<file path="config.mk">
export PLATFORM = asap7
export DESIGN_NAME = ej32_mem_arb
export DESIGN_NICKNAME = d
export VERILOG_FILES = /design/src/rtl/ej32_pkg.sv /design/src/rtl/ej32_arb_pick.sv /design/src/rtl/ej32_mem_arb.sv
export SDC_FILE = /design/constraint.sdc
export NUM_CORES = 1
export LEC_CHECK = 0
export BUFFER_PORTS_ARGS = -buffer_cell BUFx2_ASAP7_75t_R
export CAP_MARGIN = 15
export CORE_MARGIN = 1
export CORE_UTILIZATION = 38
export CORNER = TC
export CTS_CLUSTER_SIZE = 10
export DETAILED_ROUTE_END_ITERATION = 8
export GPL_ROUTABILITY_DRIVEN = 0
export PLACE_DENSITY = 0.89
export SYNTH_ARGS = -nofsm -noshare
export SYNTH_HDL_FRONTEND = slang
export SYNTH_SLANG_ARGS = --single-unit
</file>
<file path="constraint.sdc">
# times in ps, capacitances in fF
create_clock -name clk -period 390 [get_ports clk]
set_input_delay 39 -clock clk [delete_from_list [all_inputs] [get_ports clk]]
set_output_delay 39 -clock clk [all_outputs]
set_load 5 [all_outputs]
</file>
<file path="src/rtl/ej32_pkg.sv">
// Shared types for the eJ32 memory arbiter: owner tags, arbiter states and
// requester bit positions in the grant vector.
package ej32_pkg;

  typedef enum logic [1:0] {
    OWN_NONE = 2'd0,
    OWN_IF   = 2'd1,
    OWN_LS   = 2'd2,
    OWN_HS   = 2'd3
  } owner_t;

  typedef enum logic {
    ARB_IDLE = 1'b0,
    ARB_LOCK = 1'b1
  } arb_st_t;

  localparam int unsigned NUM_REQ = 3;
  localparam int unsigned REQ_IF  = 0;
  localparam int unsigned REQ_LS  = 1;
  localparam int unsigned REQ_HS  = 2;

  function automatic owner_t gnt_to_owner(input logic [NUM_REQ-1:0] gnt);
    owner_t own;
    unique case (gnt)
      3'b001:  own = OWN_IF;
      3'b010:  own = OWN_LS;
      3'b100:  own = OWN_HS;
      default: own = OWN_NONE;
    endcase
    return own;
  endfunction

endpackage

</file>
<file path="src/rtl/ej32_arb_pick.sv">
// Combinational priority select for the memory arbiter; produces a one-hot
// grant from the request vector, the arbiter state and the HS starvation flag.
module ej32_arb_pick
  import ej32_pkg::*;
(
  input  logic [NUM_REQ-1:0] i_req,
  input  arb_st_t            i_state,
  input  logic               i_starved,
  output logic [NUM_REQ-1:0] o_gnt
);

  always_comb begin
    o_gnt = '0;
    if (i_state == ARB_LOCK) begin
      // A locked LS sequence owns the bus; idle cycles inside it grant nobody.
      o_gnt[REQ_LS] = i_req[REQ_LS];
    end else if (i_starved && i_req[REQ_HS]) begin
      o_gnt[REQ_HS] = 1'b1;
    end else if (i_req[REQ_LS]) begin
      o_gnt[REQ_LS] = 1'b1;
    end else if (i_req[REQ_IF]) begin
      o_gnt[REQ_IF] = 1'b1;
    end else if (i_req[REQ_HS]) begin
      o_gnt[REQ_HS] = 1'b1;
    end
  end

endmodule

</file>
<file path="src/rtl/ej32_mem_arb.sv">
// eJ32 memory bus arbiter: shares the byte-wide, one-cycle-latency memory
// between instruction fetch, load/store and the host console port.
module ej32_mem_arb
  import ej32_pkg::*;
#(
  parameter int unsigned ASZ    = 17,
  parameter int unsigned STARVE = 8
) (
  input  logic           clk,
  input  logic           rst_n,
  input  logic           if_req,
  input  logic [ASZ-1:0] if_addr,
  output logic           if_gnt,
  output logic           if_rvalid,
  input  logic           ls_req,
  input  logic           ls_we,
  input  logic           ls_lock,
  input  logic [ASZ-1:0] ls_addr,
  input  logic [7:0]     ls_wdata,
  output logic           ls_gnt,
  output logic           ls_rvalid,
  input  logic           hs_req,
  input  logic           hs_we,
  input  logic [ASZ-1:0] hs_addr,
  input  logic [7:0]     hs_wdata,
  output logic           hs_gnt,
  output logic           hs_rvalid,
  output logic [ASZ-1:0] mem_addr,
  output logic           mem_we,
  output logic [7:0]     mem_wdata,
  input  logic [7:0]     mem_rdata,
  output logic [7:0]     rdata,
  output owner_t         owner
);

  localparam int unsigned CW = $clog2(STARVE + 1);

  arb_st_t              r_state, w_state_d;
  logic    [CW-1:0]     r_starve_cnt, w_starve_cnt_d;
  owner_t               r_rv_owner, w_rv_owner_d;
  logic    [NUM_REQ-1:0] w_req, w_pick, w_gnt;
  logic                 w_starved;

  assign w_req     = {hs_req, ls_req, if_req};
  assign w_starved = (r_starve_cnt == CW'(STARVE));

  ej32_arb_pick u_pick (
    .i_req     (w_req),
    .i_state   (r_state),
    .i_starved (w_starved),
    .o_gnt     (w_pick)
  );

  // Nothing is granted or returned while reset is held.
  assign w_gnt  = rst_n ? w_pick : '0;
  assign if_gnt = w_gnt[REQ_IF];
  assign ls_gnt = w_gnt[REQ_LS];
  assign hs_gnt = w_gnt[REQ_HS];
  assign owner  = gnt_to_owner(w_gnt);

  always_comb begin
    mem_addr  = '0;
    mem_we    = 1'b0;
    mem_wdata = '0;
    unique case (owner)
      OWN_IF: mem_addr = if_addr;
      OWN_LS: begin
        mem_addr  = ls_addr;
        mem_we    = ls_we;
        mem_wdata = ls_wdata;
      end
      OWN_HS: begin
        mem_addr  = hs_addr;
        mem_we    = hs_we;
        mem_wdata = hs_wdata;
      end
      OWN_NONE: ;
    endcase
  end

  assign rdata     = mem_rdata;
  assign if_rvalid = rst_n && (r_rv_owner == OWN_IF);
  assign ls_rvalid = rst_n && (r_rv_owner == OWN_LS);
  assign hs_rvalid = rst_n && (r_rv_owner == OWN_HS);

  always_comb begin
    w_state_d = r_state;
    unique case (r_state)
      ARB_IDLE: if (ls_gnt && ls_lock) w_state_d = ARB_LOCK;
      // In LOCK ls_gnt tracks ls_req, so dropping ls_lock always ends the sequence.
      ARB_LOCK: if (!ls_lock) w_state_d = ARB_IDLE;
      default:  w_state_d = ARB_IDLE;
    endcase
  end

  always_comb begin
    w_starve_cnt_d = '0;
    if (hs_req && !hs_gnt) begin
      w_starve_cnt_d = w_starved ? r_starve_cnt : r_starve_cnt + CW'(1);
    end
  end

  assign w_rv_owner_d = (owner != OWN_NONE && !mem_we) ? owner : OWN_NONE;

  always_ff @(posedge clk) begin
    if (!rst_n) begin
      r_state      <= ARB_IDLE;
      r_starve_cnt <= '0;
      r_rv_owner   <= OWN_NONE;
    end else begin
      r_state      <= w_state_d;
      r_starve_cnt <= w_starve_cnt_d;
      r_rv_owner   <= w_rv_owner_d;
    end
  end

endmodule

</file>
==> results.py, run 1 <==
metrics = {
    "outcome": {
        "status": "complete, no violations",
    },
    "sta": {
        "hold_viol_final": 0,
        "setup_tns_ps": 0,
        "drv_slew": 0,
        "fin_worst_skew_ps": 1.75,
        "rsz0062_at_grt": "false",
        "hold-worst-slack_ps": 31.0,
        "min_period_over_period": 0.929,
        "fmax_ghz": 2.76,
        "tightest_slew_ps": 116,
        "setup_viol": 0,
        "period_minus_slack_ps": 362,
        "slew_headroom": 0.638,
    },
    "synthesis": {
        "synth_cell_types": 25,
        "synth_top_area_cell": "AO221x1",
        "synth_area_leaders": "AO221x1, AND3x1, DFFHQNx1",
        "ys_async_sr_fraction": 0,
        "netlist_area_um2": 13.1,
        "synth_nets": 195,
        "synth-seq-area-share": 0.156,
        "syn_inst": 112,
        "yosysWarnings": 1,
        "ys.flop_type": "DFFHQNx1",
        "ys_ff_latch": 7,
        "syn-mean-instance-area_um2": 0.117,
        "yosys.area.top_type_share": 0.190,
    },
    "drt": {
        "routed_via_density": 6.51,
        "via_count": 1614,
        "routedLengthm2_um": 138,
        "wl_m3_um": 200,
        "post_drt_wl_per_cell_um": 1.92,
        "drc": 0,
        "wl_m4_um": 83,
        "drt_wl_total_um": 476,
        "ant_nets": 0,
        "drtPass1Iterations": 4,
        "initialDrtViolationCount": 51,
    },
    "clock_tree": {
        "cts_buffers": 3,
        "path_clk_slew_ps": 15,
        "cts_resized": 0,
        "cts_setup_buffers": 0,
        "clk_latency_ps": 37,
        "htreeDepth": 1,
        "tritoncts": "built",
        "root_buffer": "BUFx2",
        "cts_sinks": 7,
        "clockBufferDepth": 2,
        "cts_hold_buf": 0,
    },
    "placed_design": {
        "portBuffers": 108,
        "dpl.hpwl_um": 402,
    },
    "setup_path": {
        "cp_num_buf_inv": 2,
        "cp_top_family": "buffers and inverters",
        "worst_ep_arrival_time_ps": 323,
        "crit_path_cell_trace": "AND4x1 > AOI22x1 > INVx2 > AO221x1 > BUFx2",
        "crit_slowest_cell": "DFFHQNx1",
        "cp.required_ps": 351,
        "crit_path_max_fanout": 28,
        "end_kind": "output port",
        "max_stage_delay_ps": 78,
        "startpoint_type": "flop",
        "path_class": "flop to output port",
    },
    "flow_run": {
        "cap_violations": 0,
    },
    "die": {
        "core-area_um2": 33.1,
        "dieArea_um2": 61.9,
        "die_x_um": 7.87,
        "rows": 21,
        "initial_core_util": 0.396,
        "io_pins": 125,
        "die_height_um": 7.87,
    },
    "global_route": {
        "grt_pass1_vias": 1539,
        "top_usage_layer": "M3",
        "use_m3": 0.173,
        "grt_util_all_layers": 0.0886,
        "grt_pass1_wl_um": 687,
        "grt_use_m4": 0.0535,
        "m2_usage": 0.169,
        "grt_max_degree": 29,
        "grt.overflow.total": 0,
    },
    "finish": {
        "syn_to_final_growth_pct": 59.0,
        "fin_nets": 290,
        "drive_above_1_share": 0.636,
        "insertedDiodeCount": 0,
    },
    "pwr": {
        "ir_worst_vdd_mv": 1.98,
        "powerDensity_nw_per_um2": 4180,
        "p_leak_nw": 18.2,
    },
    "min_path": {
        "min_path_type": "input pin to flop",
    },
}
-- through the flow --
step	instance area (um^2)	util	setup slack (ps)	total power [W]	instances
5_1_grt	20.8	0.629	14.8	0.0000896	248
3_5_place_dp	20.5	0.620	74.1	0.0000695	244
2_1_floorplan	13.1	-	98.1	0.0000543	112
6_report	20.8	0.629	27.7	0.0000869	248
3_3_place_gp	20.5	0.620	79.8	0.0000691	244
4_1_cts	20.8	0.629	31.5	0.0000870	248
-- cells in the final DEF, fill, tap and decap left out, drive strengths merged --
cell type  count
NAND2          3
AND2           3
INV           10
AND4           3
AOI21          1
AOI22          1
DFFHQN         7
AO221         17
NAND3          1
OAI21          2
OR2            1
BUF          113
XOR2           1
AND5           4
AO21           1
AO22           8
XNOR2          1
OA31           1
OR3            3
AND3          24
OA211          1
-- worst reg2reg max path: cells and delay by family (launching register included) --
| kind | cells | stage delay, ps |
|---|---|---|
| AO/OA/AOI/OAI | 2 | 63 |
| AND/OR/NAND/NOR | 1 | 46 |
| flip-flops | 1 | 78 |
| buffers and inverters | 1 | 54 |
-- sequential cells by signal, summed over array words and instances (netlist names) --
name          count
r_starve_cnt      4
r_rv_owner        2
r_state           1
-- path summary, 6_finish.rpt --
check,from,endpoint,slack (ps),cells after the start
setup / recovery,r_starve_cnt[0],mem_addr[4],28,5
hold / removal,hs_req,r_starve_cnt[3],31,2
setup reg to reg,r_starve_cnt[0],r_rv_owner[0],137,4
hold reg to reg,r_starve_cnt[2],r_starve_cnt[2],86,2
-- logic make-up (layout without fill, tap and decap cells) --
logic type | after synthesis | count (layout) | synth area share
AOI/OAI and AO/OA | 32 | 32 | 0.349
xor gates and xnor gates | 2 | 2 | 0.0245
buffers and inverters | 29 | 123 | 0.172
DFF | 7 | 7 | 0.156
and+or+nand+nor | 42 | 42 | 0.299
-- synthesized netlist by cell type (2+ instances only) --
library cell	instances
OR3x1	3
AO22x2	8
AND4x1	3
AND5x1	4
AND3x1	24
AO221x1	17
AND2x2	3
NAND2x1	3
INVx1	8
BUFx2	13
BUFx6f	5
DFFHQNx1	7
OAI21x1	2
-- routing by layer --
metal,vias up,share of wire
M7,-,0
M6,0,0
M5,4,0.11
M4,72,0.17
M3,155,0.42
M2,766,0.29
M1,617,-
-- area by class of cell --
type	instances	area, um^2
fillers	192	12.3
repair buffers	109	7.96
flip-flops and latches	7	2.04
well taps	42	1.22
clock buffers	4	0.292
multi-input cells	76	8.79
inverters	10	0.481
-- power by group --
part | internal (W) | switching (W)
Sequential | 0.0000223 | 0.00000102
Clock | 0.0000103 | 0.00000782
Combinational | 0.0000224 | 0.0000230
Note: power is estimated with default switching activity, not from simulation.
==> run 2, diff against run 1 <==
--- a/config.mk
+++ b/config.mk
@@ -7,10 +7,11 @@
 export LEC_CHECK = 0
 export BUFFER_PORTS_ARGS = -buffer_cell BUFx2_ASAP7_75t_R
 export CAP_MARGIN = 15
+export CORE_ASPECT_RATIO = 1.25
 export CORE_MARGIN = 1
 export CORE_UTILIZATION = 38
 export CORNER = TC
-export CTS_CLUSTER_SIZE = 10
+export CTS_CLUSTER_SIZE = 28
 export DETAILED_ROUTE_END_ITERATION = 8
 export GPL_ROUTABILITY_DRIVEN = 0
 export PLACE_DENSITY = 0.89
==> results.py, run 2 (synthesis results as in run 1) <==
metrics = {
    "outcome": {
        "status": "complete, no violations",
    },
    "finish": {
        "largest_reg_flops": 4,
        "layout_common_cells": "BUFx2, AND3x1, AO221x1",
        "top_register": "r_starve_cnt",
        "insertedDiodeCount": 0,
        "syn_to_final_growth_pct": 59.9,
        "fin_nets": 290,
        "final_common_cell": "BUFx2",
        "drive_above_1_share": 0.636,
        "reg_top3": "r_starve_cnt x4, r_rv_owner x2, r_state x1",
        "fin_cells": 252,
    },
    "clock_tree": {
        "clockBufferDepth": 2,
        "tritoncts": "built",
        "clk_latency_ps": 37,
        "cts_hold_buf": 0,
        "path_clk_slew_ps": 15,
        "cts_sinks": 7,
        "cts_setup_buffers": 0,
        "root_buffer": "BUFx2",
        "cts_buffers": 3,
        "htreeDepth": 1,
        "cts_resized": 0,
    },
    "drt": {
        "initialDrtViolationCount": 74,
        "drt_wl_total_um": 473,
        "post_drt_wl_per_cell_um": 1.88,
        "drc": 0,
        "via_count": 1546,
        "drtPass1Iterations": 4,
        "routed_via_density": 6.13,
        "ant_nets": 0,
    },
    "sta": {
        "period_minus_slack_ps": 364,
        "min_period_over_period": 0.932,
        "fin_worst_skew_ps": 2.07,
        "fmax_ghz": 2.75,
        "hold_viol_final": 0,
        "slew_headroom": 0.642,
        "rsz0062_at_grt": "false",
        "setup_viol": 0,
        "setup_tns_ps": 0,
        "tightest_slew_ps": 115,
        "drv_slew": 0,
    },
    "die": {
        "dieArea_um2": 62.0,
        "die_x_um": 7.25,
        "initial_core_util": 0.406,
        "die_height_um": 8.56,
        "rows": 23,
        "io_pins": 125,
        "core-area_um2": 32.2,
    },
    "setup_path": {
        "cp.required_ps": 351,
        "reg2reg_from": "r_starve_cnt[0]",
        "r2r.worst_path.cells": 4,
        "crit_path_max_fanout": 28,
        "startpoint_type": "flop",
        "regToRegEndpoint": "r_rv_owner[0]",
        "path_class": "flop to output port",
        "rrSetupSlack_ps": 134,
        "worst_ep_arrival_time_ps": 325,
        "end_kind": "output port",
    },
    "pwr": {
        "ir_worst_vdd_mv": 3.15,
        "power_switching_w": 0.0000316,
        "switching_share": 0.365,
        "p_leak_nw": 18.2,
        "total_power_w": 0.0000866,
        "powerDensity_nw_per_um2": 4140,
        "combPwrFrac": 0.524,
        "clockPowerShare": 0.207,
        "power_frac_seq": 0.269,
        "internal_power_w": 0.0000550,
    },
    "global_route": {
        "grt_pass1_vias": 1545,
        "grt_max_degree": 29,
        "grt_pass1_wl_um": 709,
        "grt_util_all_layers": 0.0877,
        "grt.overflow.total": 0,
    },
    "min_path": {
        "hold_depth": 3,
        "hp-start": "hs_we",
        "min_path_type": "input pin to flop",
        "hold_end": "r_rv_owner[0]",
    },
    "placed_design": {
        "dp.cells": 248,
        "portBuffers": 108,
        "dpl.hpwl_um": 407,
    },
    "flow_run": {
        "cap_violations": 0,
    },
}
run 2: cell counts in the layout (fill, tap and decap cells not counted):
Identical to the previous run, type by type.
run 2: layout make-up:
cell class	count	area [um^2]
repair buffers	109	7.96
inverters	10	0.481
multi-input cells	76	8.79
well taps	46	1.34
clock buffers	4	0.292
flip-flops and latches	7	2.04
fillers	196	11.3
run 2: power groups by stage:
stage	sequential [W]	combinational [W]	clock [W]
after global placement	0.0000239	0.0000451	0
final	0.0000233	0.0000454	0.0000179
after detailed placement	0.0000239	0.0000455	0
after CTS	0.0000233	0.0000456	0.0000182
after global routing	0.0000233	0.0000470	0.0000194
after floorplan	0.0000235	0.0000309	0
run 2: per-layer routing:
layer	track usage	vias to the layer above	routed length, um
M1	-	617	-
M2	0.176	729	152
M3	0.153	136	189
M4	0.0552	58	82
M5	0.0482	6	47
M6	0.00440	0	0
M7	0	-	0
run 2: worst max path at each step:
| stage | from | endpoint | slack [ps] | cells after the start |
|---|---|---|---|---|
| after global routing | r_starve_cnt[0] | mem_addr[12] | 16 | 5 |
| after detailed placement | r_starve_cnt[0] | mem_addr[12] | 73 | 5 |
| after global placement | r_starve_cnt[0] | mem_addr[12] | 79 | 5 |
| final | r_starve_cnt[0] | mem_addr[12] | 26 | 5 |
| after CTS | r_starve_cnt[0] | mem_addr[12] | 30 | 5 |
| after floorplan | r_starve_cnt[1] | mem_addr[10] | 98 | 7 |
run 2: critical path, stage by stage (launching register included):
cell,delay [ps]
DFFHQNx1,79
AND4x1,46
AOI22x1,28
INVx2,52
AO221x1,44
BUFx2,29
run 2: per-stage QoR:
step	instance area [um^2]	setup WS (ps)	hold slack (ps)	utilization
after detailed placement	20.6	72.7	73.2	0.640
after CTS	20.9	29.8	31.0	0.649
after global placement	20.6	79.2	72.6	0.640
final	20.9	26.5	31.7	0.649
after global routing	20.9	16.0	30.5	0.649
after floorplan	13.1	98.1	51.7	-
==> run 3, diff against run 2 <==
--- a/config.mk
+++ b/config.mk
@@ -7,14 +7,16 @@
 export LEC_CHECK = 0
 export BUFFER_PORTS_ARGS = -buffer_cell BUFx2_ASAP7_75t_R
 export CAP_MARGIN = 15
+export CELL_PAD_IN_SITES_DETAIL_PLACEMENT = 0
+export CELL_PAD_IN_SITES_GLOBAL_PLACEMENT = 2
 export CORE_ASPECT_RATIO = 1.25
 export CORE_MARGIN = 1
-export CORE_UTILIZATION = 38
+export CORE_UTILIZATION = 18
 export CORNER = TC
 export CTS_CLUSTER_SIZE = 28
 export DETAILED_ROUTE_END_ITERATION = 8
 export GPL_ROUTABILITY_DRIVEN = 0
-export PLACE_DENSITY = 0.89
+export PLACE_DENSITY = 0.88
 export SYNTH_ARGS = -nofsm -noshare
 export SYNTH_HDL_FRONTEND = slang
 export SYNTH_SLANG_ARGS = --single-unit
==> results.py, run 3 (synthesis results as in run 1) <==
metrics = {
    "die": {
        "rows": 35,
        "die_x_um": 9.62,
        "io_pins": 125,
        "dieArea_um2": 111,
        "die_height_um": 11.5,
        "initial_core_util": 0.183,
        "core-area_um2": 71.4,
    },
    "setup_path": {
        "path_class": "flop to output port",
        "cp.required_ps": 351,
        "crit_path_max_fanout": 28,
        "crit_path_cell_trace": "AND4x1 > AOI22x1 > INVx2 > AO221x1 > BUFx2",
        "crit_slowest_cell": "DFFHQNx1",
        "startpoint_type": "flop",
        "reg2reg_from": "r_starve_cnt[0]",
        "end_kind": "output port",
        "worst_ep_arrival_time_ps": 327,
        "max_stage_delay_ps": 79,
        "crit_start": "r_starve_cnt[0]",
    },
    "clock_tree": {
        "clockBufferDepth": 2,
        "root_buffer": "BUFx2",
        "path_clk_slew_ps": 14,
        "cts_resized": 0,
        "htreeDepth": 1,
        "cts_setup_buffers": 0,
        "cts_hold_buf": 0,
        "cts_sinks": 7,
        "tritoncts": "built",
        "cts_buffers": 3,
        "clk_latency_ps": 36,
    },
    "pwr": {
        "ir_worst_vdd_mv": 1.19,
        "p_leak_nw": 18.2,
        "combPwrFrac": 0.526,
        "switching_share": 0.364,
        "power_frac_seq": 0.270,
        "powerDensity_nw_per_um2": 4000,
        "internal_power_w": 0.0000550,
        "clockPowerShare": 0.204,
        "power_switching_w": 0.0000314,
    },
    "sta": {
        "drv_slew": 0,
        "tightest_slew_ps": 127,
        "fin_worst_skew_ps": 1.66,
        "min_period_over_period": 0.938,
        "rsz0062_at_grt": "false",
        "slew_headroom": 0.604,
        "hold_viol_final": 0,
        "setup_tns_ps": 0,
        "fmax_ghz": 2.73,
        "setup_viol": 0,
        "period_minus_slack_ps": 366,
    },
    "global_route": {
        "grt_pass1_wl_um": 736,
        "grt_util_all_layers": 0.0515,
        "grt_max_degree": 29,
        "grt.overflow.total": 0,
        "grt_pass1_vias": 1627,
    },
    "finish": {
        "top_register": "r_starve_cnt",
        "seqCellArea_um2": 2.04,
        "multi_input_area_um2": 8.79,
        "final_common_cell": "BUFx2",
        "fin_cells": 276,
        "largest_reg_flops": 4,
        "reg_top3": "r_starve_cnt x4, r_rv_owner x2, r_state x1",
        "syn_to_final_growth_pct": 65.2,
        "insertedDiodeCount": 0,
        "fin_nets": 290,
        "fill_cells": 362,
        "drive_above_1_share": 0.636,
        "layout_common_cells": "BUFx2, AND3x1, AO221x1",
    },
    "min_path": {
        "min_path_type": "input pin to flop",
        "hp-start": "hs_we",
    },
    "drt": {
        "ant_nets": 0,
        "initialDrtViolationCount": 51,
        "via_count": 1564,
        "post_drt_wl_per_cell_um": 1.77,
        "drtPass1Iterations": 2,
        "routed_via_density": 5.67,
        "drt_wl_total_um": 488,
        "drc": 0,
    },
    "placed_design": {
        "dp.cells": 272,
        "portBuffers": 108,
        "dpl.hpwl_um": 407,
    },
    "outcome": {
        "status": "complete, no violations",
    },
    "flow_run": {
        "cap_violations": 0,
    },
}
## run 3: cell counts in the layout (fill, tap and decap cells not counted)
No cell type changed its count.
## run 3: per-layer routing
layer  track usage  routed length, um  vias to the layer above
M4          0.0342                 82                       68
M7               0                  0                        -
M5          0.0392                 62                        4
M1               -                  -                      617
M2          0.0890                144                      745
M6         0.00120                  0                        0
M3          0.0937                197                      130
## run 3: path summary, 6_finish.rpt
path	end	slack, ps	cells after the start
max	mem_addr[0]	24	5
min	r_rv_owner[0]	33	3
max reg2reg	r_rv_owner[0]	137	4
min reg2reg	r_starve_cnt[0]	90	1
## run 3: worst max-delay path, delay by kind of cell (launching register included)
family	cells	cell delay (ps)
buf+inv	2	81
flops	1	79
compound gates	2	73
simple gates	1	46
## run 3: metrics by stage
| stage | total power (W) | setup WS [ps] | hold WS (ps) | area, um^2 | util |
|---|---|---|---|---|---|
| global route | 0.0000898 | 9.87 | 31.4 | 21.6 | 0.302 |
| CTS | 0.0000873 | 26.0 | 31.2 | 21.6 | 0.302 |
| detailed placement | 0.0000697 | 70.2 | 73.2 | 21.3 | 0.298 |
| global placement | 0.0000696 | 72.7 | 72.8 | 21.3 | 0.298 |
| floorplan | 0.0000543 | 98.1 | 51.7 | 13.1 | - |
| finish | 0.0000864 | 24.1 | 33.5 | 21.6 | 0.302 |
## run 3: cell type report
| class | instances | share of cell area |
|---|---|---|
| multi-input cells | 76 | 0.407 |
| clock buffers | 4 | 0.0135 |
| repair buffers | 109 | 0.368 |
| well taps | 70 | 0.0945 |
| flip-flops and latches | 7 | 0.0945 |
| inverters | 10 | 0.0223 |
## run 3: power groups by stage
stage | Sequential [W] | Combinational, W | Clock (W)
floorplan | 0.0000235 | 0.0000309 | 0
global placement | 0.0000239 | 0.0000457 | 0
detailed placement | 0.0000239 | 0.0000458 | 0
CTS | 0.0000233 | 0.0000459 | 0.0000181
global route | 0.0000234 | 0.0000474 | 0.0000191
finish | 0.0000233 | 0.0000455 | 0.0000176
